[config.mk]
export PLATFORM = asap7
export DESIGN_NAME = pc_sequencer_flat
export DESIGN_NICKNAME = d
export VERILOG_FILES = /design/src/rtl/pc_sequencer_if.sv /design/src/rtl/pc_sequencer.sv /design/src/flat_wrapper.sv
export SDC_FILE = /design/constraint.sdc
export NUM_CORES = 1
export LEC_CHECK = 0
export BUFFER_PORTS_ARGS = -buffer_cell BUFx2_ASAP7_75t_R
export CORE_MARGIN = 1
export CORE_UTILIZATION = 35
export CORNER = TC
export DETAILED_ROUTE_END_ITERATION = 12
export PLACE_DENSITY = 0.62
export SLEW_MARGIN = 20
export SYNTH_ARGS = -nofsm -noshare
export SYNTH_HDL_FRONTEND = slang
export SYNTH_SLANG_ARGS = --single-unit
[constraint.sdc]
# times in ps, capacitances in fF
create_clock -name clk -period 406 [get_ports clk]
set_clock_uncertainty 10 [all_clocks]
set_input_delay 20.3 -clock clk [delete_from_list [all_inputs] [get_ports clk]]
set_output_delay 20.3 -clock clk [all_outputs]
set_load 2 [all_outputs]
[src/rtl/pc_sequencer_if.sv]
`default_nettype none
// ============================================================================
// Module      : pc_sequencer_if
// Description : Command and status bundle between the instruction decoder
//               (master) and the 6502 program-counter sequencer (slave).
// Revision    : 1.0 - initial release
// ============================================================================
interface pc_sequencer_if;

    logic        pcCmdValid_IN;
    logic [2:0]  pcCmd_IN;
    logic [1:0]  vectorSel_IN;
    logic [7:0]  dataBus_IN;
    logic [15:0] pc_OUT;
    logic        pcBusy_OUT;
    logic        vecRead_EN;
    logic [15:0] vecAddr_OUT;
    logic        pageCross_OUT;

    // Decoder / bus side: issues commands and supplies the data byte
    modport master (
        output pcCmdValid_IN,
        output pcCmd_IN,
        output vectorSel_IN,
        output dataBus_IN,
        input  pc_OUT,
        input  pcBusy_OUT,
        input  vecRead_EN,
        input  vecAddr_OUT,
        input  pageCross_OUT
    );

    // Sequencer side
    modport slave (
        input  pcCmdValid_IN,
        input  pcCmd_IN,
        input  vectorSel_IN,
        input  dataBus_IN,
        output pc_OUT,
        output pcBusy_OUT,
        output vecRead_EN,
        output vecAddr_OUT,
        output pageCross_OUT
    );

endinterface
`default_nettype wire

[src/rtl/pc_sequencer.sv]
`default_nettype none
// ============================================================================
// Module      : pc_sequencer
// Description : Owner of the MOS 6502 program counter. Handles increment,
//               two-byte absolute load, relative branch with page-cross
//               fix-up cycle, and interrupt/reset vector fetch.
// Revision    : 1.0 - initial release
// ============================================================================
module pc_sequencer (
    input  wire             clk,
    input  wire             rst,
    pc_sequencer_if.slave   bus
);

    // Command codes
    localparam logic [2:0]  c_CMD_HOLD      = 3'd0;
    localparam logic [2:0]  c_CMD_INC       = 3'd1;
    localparam logic [2:0]  c_CMD_LOAD_LOW  = 3'd2;
    localparam logic [2:0]  c_CMD_LOAD_HIGH = 3'd3;
    localparam logic [2:0]  c_CMD_BRANCH    = 3'd4;
    localparam logic [2:0]  c_CMD_VECTOR    = 3'd5;

    // Vector bases
    localparam logic [15:0] c_VEC_NMI       = 16'hFFFA;
    localparam logic [15:0] c_VEC_RESET     = 16'hFFFC;
    localparam logic [15:0] c_VEC_IRQ       = 16'hFFFE;

    // FSM encoding
    localparam logic [1:0]  c_ST_IDLE       = 2'd0;
    localparam logic [1:0]  c_ST_BRANCH_FIX = 2'd1;
    localparam logic [1:0]  c_ST_VEC_LOW    = 2'd2;
    localparam logic [1:0]  c_ST_VEC_HIGH   = 2'd3;

    logic [1:0]  r_state;
    logic [15:0] r_pc;
    logic [7:0]  r_temp_low;
    logic [15:0] r_vec_base;
    logic        r_fix_up;       // 1: PCH increments in BRANCH_FIX, 0: decrements
    logic        r_page_cross;

    logic [1:0]  w_state_next;
    logic [15:0] w_pc_next;
    logic [7:0]  w_temp_next;
    logic [15:0] w_vec_base_next;
    logic        w_fix_up_next;
    logic [8:0]  w_sum9;
    logic        w_cross;
    logic [15:0] w_vec_sel_base;
    logic [15:0] w_vec_addr;

    // Low-byte branch sum; the offset's sign bit decides how to read the carry
    assign w_sum9  = {1'b0, r_pc[7:0]} + {1'b0, bus.dataBus_IN};
    assign w_cross = bus.dataBus_IN[7] ? ~w_sum9[8] : w_sum9[8];

    // Vector base selected by the decoder; code 3 aliases IRQ/BRK
    always_comb begin
        w_vec_sel_base = c_VEC_IRQ;
        case (bus.vectorSel_IN)
            2'd0:    w_vec_sel_base = c_VEC_NMI;
            2'd1:    w_vec_sel_base = c_VEC_RESET;
            default: w_vec_sel_base = c_VEC_IRQ;
        endcase
    end

    // Next-state and datapath update for each FSM state
    always_comb begin
        w_state_next    = r_state;
        w_pc_next       = r_pc;
        w_temp_next     = r_temp_low;
        w_vec_base_next = r_vec_base;
        w_fix_up_next   = r_fix_up;
        case (r_state)
            c_ST_IDLE: begin
                if (bus.pcCmdValid_IN) begin
                    case (bus.pcCmd_IN)
                        c_CMD_INC: begin
                            w_pc_next = r_pc + 16'd1;
                        end
                        c_CMD_LOAD_LOW: begin
                            w_temp_next = bus.dataBus_IN;
                        end
                        c_CMD_LOAD_HIGH: begin
                            w_pc_next = {bus.dataBus_IN, r_temp_low};
                        end
                        c_CMD_BRANCH: begin
                            w_pc_next = {r_pc[15:8], w_sum9[7:0]};
                            if (w_cross) begin
                                w_state_next  = c_ST_BRANCH_FIX;
                                w_fix_up_next = ~bus.dataBus_IN[7];
                            end
                        end
                        c_CMD_VECTOR: begin
                            w_vec_base_next = w_vec_sel_base;
                            w_state_next    = c_ST_VEC_LOW;
                        end
                        default: begin
                            // HOLD and reserved codes leave everything unchanged
                        end
                    endcase
                end
            end
            c_ST_BRANCH_FIX: begin
                w_pc_next[15:8] = r_fix_up ? (r_pc[15:8] + 8'd1) : (r_pc[15:8] - 8'd1);
                w_state_next    = c_ST_IDLE;
            end
            c_ST_VEC_LOW: begin
                // Memory answers in the same cycle the vector address is driven
                w_temp_next  = bus.dataBus_IN;
                w_state_next = c_ST_VEC_HIGH;
            end
            c_ST_VEC_HIGH: begin
                w_pc_next    = {bus.dataBus_IN, r_temp_low};
                w_state_next = c_ST_IDLE;
            end
            default: begin
                w_state_next = c_ST_IDLE;
            end
        endcase
    end

    // State registers; reset lands in VEC_LOW so a RESET vector fetch follows release
    always_ff @(posedge clk) begin
        if (rst) begin
            r_state      <= c_ST_VEC_LOW;
            r_pc         <= 16'h0000;
            r_temp_low   <= 8'h00;
            r_vec_base   <= c_VEC_RESET;
            r_fix_up     <= 1'b0;
            r_page_cross <= 1'b0;
        end else begin
            r_state      <= w_state_next;
            r_pc         <= w_pc_next;
            r_temp_low   <= w_temp_next;
            r_vec_base   <= w_vec_base_next;
            r_fix_up     <= w_fix_up_next;
            r_page_cross <= (r_state == c_ST_BRANCH_FIX);
        end
    end

    // Vector address is driven only during the two fetch cycles
    always_comb begin
        w_vec_addr = 16'h0000;
        if (r_state == c_ST_VEC_LOW) begin
            w_vec_addr = r_vec_base;
        end else if (r_state == c_ST_VEC_HIGH) begin
            w_vec_addr = r_vec_base + 16'd1;
        end
    end

    assign bus.pc_OUT        = r_pc;
    assign bus.pcBusy_OUT    = (r_state != c_ST_IDLE);
    assign bus.vecRead_EN    = (r_state == c_ST_VEC_LOW) || (r_state == c_ST_VEC_HIGH);
    assign bus.vecAddr_OUT   = w_vec_addr;
    assign bus.pageCross_OUT = r_page_cross;

endmodule
`default_nettype wire

[src/flat_wrapper.sv]
// flat-port wrapper written by rule: the top's interface ports become plain ports
module pc_sequencer_flat 
  (clk, rst, bus_pcCmdValid_IN, bus_pcCmd_IN, bus_vectorSel_IN, bus_dataBus_IN, bus_pc_OUT, bus_pcBusy_OUT, bus_vecRead_EN, bus_vecAddr_OUT, bus_pageCross_OUT);
  pc_sequencer_if bus_i ();
  input  wire clk;
  input  wire rst;
  input wire logic [$bits(bus_i.pcCmdValid_IN)-1:0] bus_pcCmdValid_IN;
  input wire logic [$bits(bus_i.pcCmd_IN)-1:0] bus_pcCmd_IN;
  input wire logic [$bits(bus_i.vectorSel_IN)-1:0] bus_vectorSel_IN;
  input wire logic [$bits(bus_i.dataBus_IN)-1:0] bus_dataBus_IN;
  output wire logic [$bits(bus_i.pc_OUT)-1:0] bus_pc_OUT;
  output wire logic [$bits(bus_i.pcBusy_OUT)-1:0] bus_pcBusy_OUT;
  output wire logic [$bits(bus_i.vecRead_EN)-1:0] bus_vecRead_EN;
  output wire logic [$bits(bus_i.vecAddr_OUT)-1:0] bus_vecAddr_OUT;
  output wire logic [$bits(bus_i.pageCross_OUT)-1:0] bus_pageCross_OUT;
  assign bus_i.pcCmdValid_IN = bus_pcCmdValid_IN;
  assign bus_i.pcCmd_IN = bus_pcCmd_IN;
  assign bus_i.vectorSel_IN = bus_vectorSel_IN;
  assign bus_i.dataBus_IN = bus_dataBus_IN;
  assign bus_pc_OUT = bus_i.pc_OUT;
  assign bus_pcBusy_OUT = bus_i.pcBusy_OUT;
  assign bus_vecRead_EN = bus_i.vecRead_EN;
  assign bus_vecAddr_OUT = bus_i.vecAddr_OUT;
  assign bus_pageCross_OUT = bus_i.pageCross_OUT;
  pc_sequencer u_core (.clk(clk), .rst(rst), .bus(bus_i));
endmodule
==> results.tsv, run 1 <==
metric	value	unit
combinational power share	45.0	%
P_int	227	uW
crit path kind	reg2reg	
busiest grt layer	M2	
endpoints failing hold	0	
Hold WC Path Type	in2reg	
area occupied by multi-input gates	28.2	um2
M2 Use GR	18.2	%
Synth Flop Type	DFFHQNx1	
initial drt markers	124	
Synth top cells by count	INVx1, BUFx2, DFFHQNx1	
normalized max-slew margin	49.3	%
Fillers	596	
Clock Sink Count	30	
Max Clk Rate	2.91	GHz
routed wire length	1.02	mm
H-Tree Depth	2	
clock latency on the worst-skew pair	56	ps
status	complete, no violations	
post-route ant nets	0	
Sw Share	35.0	%
first-pass GRT wire length	1.60	mm
CTS buffer count	5	
syn_nets	374	
register area	8.75	um2
Power Dens Cells	7370	nW/um2
All-Layer GR Usage	7.52	%
area delta synth->final	13.7	%
ANT cells	0	
CP endpoint kind	register	
worst ir drop on vdd	0.00225	V
M3 track utilization from global routing	14.4	%
Routed WL per cell	2.15	um
Clock transition at path regs	23	ps
fin crit period	344	ps
CTS Buffer Depth	2	
Seq/Total Area, Yosys	20.9	%
most frequent cell after synthesis	INVx1	
asr flop ratio synth	0	%
critical path arrival	385	ps
Cell Area, Placed	45.6	um2
die area	167	um2
initial core utilization	35.6	%
Final Max Slew Viols	0	
root buffer cell	BUFx4	
vias in the first global route	3171	
synth unique cells	35	
IO buf count	50	
clock share of power	22.2	%
Seq cells post-synth	30	
post-route cell area	47.5	um2
Leak Pwr	40.3	nW
M4 Track Usage GR	2.19	%
Die Ht	12.9	um
gr ovfl total	0	
final period utilization	84.8	%
row count	40	
share of layout cells above drive strength 1	44.3	%
Worst EP required	447	ps
Core ar.	117	um2
hpwl dp	763	um
largest net degree at the start of global routing	27	
Die X	12.9	um
Synth Area per Inst	0.117	um2
first drt pass iteration count	4	
gpl congestion	0.574	
CTS tree	built	
post-synthesis cell count	356	
crit-path max FO	7	
Setup violations, final	0	
area leader, netlist	DFFHQNx1	
fin nets	414	
Syn Std Cell Area	41.8	um2
max cap viols	0	
Synth area leaders	DFFHQNx1, XNOR2x2, OA211x2	
residual DRC count	0	
register share of total power	32.8	%
via count	3470	
top cell type's share of synthesized area	20.9	%
unrepaired setup endpoints after global routing	false	
setup TNS	0	ps
NetSw	123	uW
worst-margin pin slew	162	ps
cts repair resizes	0	
Via density	7.27	
top-level I/O count	51	
Setup crit start kind	register	
Yosys warnings	1	
setup repair bufs after CTS	0	
-- worst max-delay path, cell delays in order (launching register included) --
cell	delay, ps
DFFHQNx1	69
OR5x1	71
OR4x1	66
OR3x1	43
AO32x1	32
AO221x1	28
AND3x2	19
-- worst paths after layout --
kind / cells past startpoint / startpoint / slack (ps) / end
setup reg to reg: 6 / u_core.bus.pc_OUT[3] / 62 / u_core.bus.pc_OUT[12]
setup / recovery: 6 / u_core.bus.pc_OUT[3] / 62 / u_core.bus.pc_OUT[12]
hold reg to reg: 2 / u_core.r_vec_base[2] / 63 / u_core.r_vec_base[2]
hold / removal: 3 / bus_vectorSel_IN[0] / 0.02 / u_core.r_vec_base[2]
-- layer usage --
layer | up-vias | wire (um)
M3 | 211 | 483
M2 | 1897 | 410
M5 | 0 | 24
M4 | 28 | 105
M1 | 1334 | -
M7 | - | 0
M6 | 0 | 0
-- power groups by stage --
| stage | sequential [mW] | clock (mW) | combinational (mW) |
|---|---|---|---|
| 4_1_cts | 0.115 | 0.0781 | 0.158 |
| 3_3_place_gp | 0.118 | 0 | 0.155 |
| 5_1_grt | 0.116 | 0.0809 | 0.165 |
| 3_5_place_dp | 0.118 | 0 | 0.156 |
| 2_1_floorplan | 0.112 | 0 | 0.138 |
| 6_report | 0.115 | 0.0776 | 0.158 |
-- flip-flops by register name (all words and copies together), names as in the netlist --
name and count:
u_core.r_fix_up 1, u_core.r_state 2, u_core.bus.pageCross_OUT 1, u_core.r_vec_base 2, u_core.r_temp_low 8, u_core.bus.pc_OUT 16
-- placed cells by master, fill, tap and decap left out, types with 2 or more instances in the layout --
cell	n
BUFx10	2
AO31x2	3
AO22x1	3
AO211x2	3
FAx1	2
INVx1	41
AO32x1	7
OA22x2	2
NAND2x1	18
AND2x2	15
OR4x1	5
NOR2x1	9
AOI211x1	4
XOR2x2	2
OA21x2	9
BUFx4	5
BUFx2	62
OAI21x1	6
DFFHQNx1	30
BUFx3	10
AND4x1	8
AO221x1	13
OR2x2	8
AND3x1	14
AOI21x1	7
MAJx2	3
OAI22x1	3
AO21x1	17
XNOR2x1	2
OA211x2	28
XNOR2x2	21
OR3x1	29
-- kinds of logic (layout without fill, tap and decap cells) --
| kind of cell | Yosys count | in the layout | share of synthesized area [%] |
|---|---|---|---|
| DFF | 30 | 30 | 20.9 |
| buffers and inverters | 80 | 121 | 11.5 |
| adders and majority gates | 5 | 5 | 1.92 |
| and+or+nand+nor | 109 | 109 | 23.6 |
| xor gates and xnor gates | 25 | 25 | 9.67 |
| AOI/OAI and AO/OA | 107 | 107 | 32.4 |
-- layout make-up --
cell class	instances	area share, %
flip-flops and latches	30	18.4
multi-input cells	246	59.4
well taps	80	4.91
inverters	41	3.78
clock buffers	7	1.93
repair buffers	72	11.4
clock inverters	1	0.154
-- what timing repair did --
item | in CTS | in global routing
setup endpoints to repair | 0 | 0
endpoints found under the hold margin | 11 | 0
hold buffers | 12 | 0
-- per-stage QoR --
step	util [%]	worst slack, ps	std cells	power [mW]	hold slack, ps
floorplan	-	72.2	356	0.250	29.7
global placement	38.9	70.4	457	0.273	45.6
detailed placement	38.9	67.3	457	0.274	44.3
CTS	40.5	64.5	477	0.351	0.485
global route	40.5	54.7	477	0.361	0.439
finish	40.5	61.9	477	0.350	0.0241
Note: power is estimated with default switching activity, not from simulation.
==> inputs of run 2 (changes only) <==
==> constraint.sdc (replaced) <==
# times in ps, capacitances in fF
create_clock -name clk -period 350 [get_ports clk]
set_clock_uncertainty 10 [all_clocks]
set_input_delay 17.5 -clock clk [delete_from_list [all_inputs] [get_ports clk]]
set_output_delay 17.5 -clock clk [all_outputs]
set_load 2 [all_outputs]
==> run 2 against run 1 <==
Sequential share of layout area shrank 0.38 points; combinational power is 20% higher; highest routed layer unchanged; critical endpoint is now u_core.r_state[0]; total power grew 16%; global-route usage is 0.092 points higher.
==> results.tsv, run 2 (synthesis results as in run 1) <==
metric	value	unit
status	complete, no violations	
via count	3561	
R2R depth	9	
Hold WC Path Type	in2reg	
initial core utilization	35.6	%
R2R Setup Slk	28	ps
root buffer cell	BUFx4	
first drt pass iteration count	4	
largest net degree at the start of global routing	18	
setup TNS	0	ps
commonest non-fill, non-tap cells in the layout	BUFx2, INVx1, DFFHQNx1, OR3x1, OA211x2	
gr ovfl total	0	
Worst EP required	383	ps
Clock transition at path regs	21	ps
gpl congestion	0.559	
commonest non-fill, non-tap cell in the layout	BUFx2	
IO buf count	50	
H-Tree Depth	2	
All-Layer GR Usage	7.61	%
Non-Filler Instances	489	
first-pass GRT wire length	1.65	mm
Core ar.	117	um2
area delta synth->final	16.1	%
endpoints failing hold	0	
post-route cell area	48.5	um2
fin nets	426	
vias in the first global route	3269	
Setup crit start kind	register	
cts repair resizes	0	
Routed WL per cell	2.11	um
CP endpoint	u_core.r_state[0]	
Max Clk Rate	3.11	GHz
unrepaired setup endpoints after global routing	false	
Fillers	615	
Power Dens Cells	8340	nW/um2
worst ir drop on vdd	0.00259	V
Cell Area, Placed	46.6	um2
die area	167	um2
CP peak stage delay	67	ps
CP Launch Point	u_core.bus.pc_OUT[0]	
hpwl dp	793	um
Die X	12.9	um
DR WL M4	114	um
clock latency on the worst-skew pair	55	ps
Final Max Slew Viols	0	
normalized max-slew margin	55.5	%
critical path arrival	354	ps
CP max-delay cell	DFFHQNx1	
setup repair bufs after CTS	0	
row count	40	
worst-margin pin slew	142	ps
Via density	7.28	
wl on M2	404	um
reg-to-reg endpoint	u_core.r_state[0]	
worst r2r src	u_core.bus.pc_OUT[0]	
fin crit period	322	ps
post-route ant nets	0	
CP endpoint kind	register	
area occupied by multi-input gates	28.2	um2
residual DRC count	0	
initial drt markers	112	
crit-path max FO	5	
placed insts	468	
share of layout cells above drive strength 1	46.0	%
CTS tree	built	
most used cell, CP	INVx1	
Leak Pwr	42.1	nW
max reg flops	16	
final period utilization	91.9	%
routed wire length	1.03	mm
M3 wire length	491	um
crit path kind	reg2reg	
Setup violations, final	0	
CTS Buffer Depth	2	
ANT cells	0	
CP Cell Sequence	INVx1 > AND2x2 > FAx1 > INVx1 > MAJx2 > AO211x2 > AND3x1 > OA31x2 > OA211x2	
top-level I/O count	51	
max cap viols	0	
CTS buffer count	5	
Die Ht	12.9	um
register area	8.75	um2
Clock Sink Count	30	
run 2: cell count changes in the layout (fill, tap and decap cells not counted):
cell	change
BUFx6f	+1
BUFx3	+10
BUFx4f	+1
BUFx10	-1
BUFx2	+2
INVx3	-1
run 2: routing by layer:
metal	share of wire (%)	global-route usage, %
M7	0	0
M3	48	14.9
M4	11	2.50
M6	0	0
M2	39	18.1
M5	2.2	1.49
run 2: worst max-delay path, delay by kind of cell, from the launching register on:
kind	cells	cell delay [ps]
compound gates	3	89
fa+ha+maj	2	50
buf+inv	2	38
flops	1	67
simple gates	2	54
run 2: power by group:
group          leakage [nW]  internal (mW)  switching [mW]  total, mW
clock                  1.11         0.0457          0.0376     0.0833
sequential             6.73          0.117          0.0143      0.132
combinational          34.2          0.100          0.0896      0.190
total                  42.1          0.263           0.142      0.405
run 2: repair_timing:
item                       in CTS  in global routing
hold buffers                   13                  0
setup endpoints to repair       0                  0
hold endpoints to repair       12                  0
run 2: worst min path at each step:
| stage | from | end | slack, ps | depth (start not counted) |
|---|---|---|---|---|
| 6_report | bus_dataBus_IN[3] | u_core.r_temp_low[3] | 2 | 2 |
| 5_1_grt | bus_dataBus_IN[3] | u_core.r_temp_low[3] | 2 | 2 |
| 4_1_cts | bus_dataBus_IN[3] | u_core.r_temp_low[3] | 1 | 2 |
| 3_5_place_dp | rst | u_core.r_fix_up | 42 | 2 |
| 3_3_place_gp | rst | u_core.r_fix_up | 42 | 2 |
| 2_1_floorplan | bus_dataBus_IN[0] | u_core.r_temp_low[0] | 27 | 1 |
run 2: final cells by class:
cell class              count  share of cell area, %
well taps                  80                   4.81
multi-input cells         246                   58.2
flip-flops and latches     30                   18.0
inverters                  41                   3.70
clock buffers               8                   1.86
repair buffers             84                   13.4
run 2: metrics by stage:
step	utilization (%)	setup WS [ps]	hold WS [ps]	power (mW)
2_1_floorplan	-	16.2	26.9	0.290
3_3_place_gp	39.8	32.3	41.6	0.322
3_5_place_dp	39.8	28.6	41.6	0.323
4_1_cts	41.4	29.1	1.07	0.405
5_1_grt	41.4	18.4	2.28	0.417
6_report	41.4	28.3	1.57	0.405
==> inputs of run 3 (changes only) <==
--- a/config.mk
+++ b/config.mk
@@ -11,6 +11,7 @@
 export CORNER = TC
 export DETAILED_ROUTE_END_ITERATION = 12
 export PLACE_DENSITY = 0.62
+export RECOVER_POWER = 50
 export SLEW_MARGIN = 20
 export SYNTH_ARGS = -nofsm -noshare
 export SYNTH_HDL_FRONTEND = slang
==> run 3 against run 2 <==
Combinational power hardly changed; critical path depth unchanged; via count hardly changed; core utilization decreased by 0.12 points; count of clock-buffer cells in the layout is the same; setup slack gained 0.95 ps; critical endpoint unchanged; largest power group unchanged.
==> results.tsv, run 3 (synthesis results as in run 1) <==
metric	value	unit
H-Tree Depth	2	
Fillers	619	
All-Layer GR Usage	7.61	%
first drt pass iteration count	4	
CTS tree	built	
most used cell, CP	INVx1	
CP Launch Point	u_core.bus.pc_OUT[0]	
gpl congestion	0.559	
vias in the first global route	3269	
initial core utilization	35.6	%
area delta synth->final	15.8	%
CP peak stage delay	67	ps
unrepaired setup endpoints after global routing	false	
Setup violations, final	0	
Max Clk Rate	3.12	GHz
crit path kind	reg2reg	
max cap viols	0	
initial drt markers	113	
CP max-delay cell	DFFHQNx1	
row count	40	
Clock Sink Count	30	
Non-Filler Instances	489	
top-level I/O count	51	
worst r2r src	u_core.bus.pc_OUT[0]	
Routed WL per cell	2.11	um
CTS Buffer Depth	2	
fin nets	426	
Final Max Slew Viols	0	
Worst EP required	383	ps
final design utilization	41.2	%
Cell Area, Placed	46.6	um2
CTS buffer count	5	
status	complete, no violations	
commonest non-fill, non-tap cell in the layout	BUFx2	
Core ar.	117	um2
DR WL M4	113	um
root buffer cell	BUFx4	
die area	167	um2
Leak Pwr	41.6	nW
worst-margin pin slew	142	ps
clock latency on the worst-skew pair	55	ps
routed wire length	1.03	mm
Via density	7.28	
crit-path max FO	5	
critical path arrival	353	ps
post-route cell area	48.3	um2
IO buf count	50	
total power	403	uW
Die Ht	12.9	um
ANT cells	0	
placed insts	468	
largest net degree at the start of global routing	18	
hpwl dp	793	um
M3 wire length	491	um
fin crit period	321	ps
Clock transition at path regs	21	ps
CP Cell Sequence	INVx1 > AND2x2 > FAx1 > INVx1 > MAJx2 > AO211x2 > AND3x1 > OA31x2 > OA211x2	
Worst Hold Launch	bus_dataBus_IN[3]	
final period utilization	91.6	%
Power Dens Cells	8330	nW/um2
normalized max-slew margin	55.5	%
post-route ant nets	0	
wl on M2	404	um
Die X	12.9	um
max reg flops	16	
commonest non-fill, non-tap cells in the layout	BUFx2, INVx1, DFFHQNx1, OR3x1, OA211x2	
residual DRC count	0	
first-pass GRT wire length	1.65	mm
Hold WC Path Type	in2reg	
CP endpoint kind	register	
endpoints failing hold	0	
setup TNS	0	ps
via count	3562	
Setup crit start kind	register	
share of layout cells above drive strength 1	46.0	%
worst ir drop on vdd	0.00259	V
gr ovfl total	0	
Top Metal Used	M5	
-- run 3: stage by stage --
step,setup slack (ps),hold slack (ps)
after floorplan,16.2,26.9
after global placement,32.3,41.6
after detailed placement,28.6,41.6
after CTS,29.1,1.07
after global routing,19.3,2.28
final,29.3,1.60
-- run 3: metal layers --
metal	track usage, %	vias to the layer above
M1	-	1357
M2	18.1	1980
M3	14.9	204
M4	2.50	21
M5	1.49	0
M6	0	0
M7	0	-
-- run 3: final cells by class --
cell class	count	area [um2]	area share [%]
Timing Repair Buffer	84	6.34	13.1
Inverter	41	1.79	3.71
Sequential cell	30	8.75	18.1
Clock buffer	8	0.904	1.87
Tap cell	80	2.33	4.83
Multi-Input combinational cell	246	28.2	58.4
-- run 3: report_power, final --
part           switching [mW]  leakage [nW]  internal [mW]
clock                  0.0376          1.11         0.0457
sequential             0.0142          6.73          0.117
combinational          0.0896          33.7         0.0986
total                   0.141          41.6          0.262
-- run 3: worst paths after layout --
check	to	slack, ps	cells past startpoint
setup / recovery	u_core.r_state[0]	29	9
hold / removal	u_core.r_temp_low[3]	2	2
setup reg to reg	u_core.r_state[0]	29	9
hold reg to reg	u_core.r_vec_base[2]	65	2
-- run 3: critical path: cells and delay by family (launching register included) --
kind            cells  cell delay (ps)
compound gates      3               89
simple gates        2               54
flops               1               67
fa+ha+maj           2               50
buf+inv             2               37
-- run 3: timing repair --
item,4_1_cts,5_1_grt
hold buffers,13,0
endpoints found under the hold margin,12,0
setup buffers,0,0
resized for setup,0,0
setup endpoints to repair,0,0
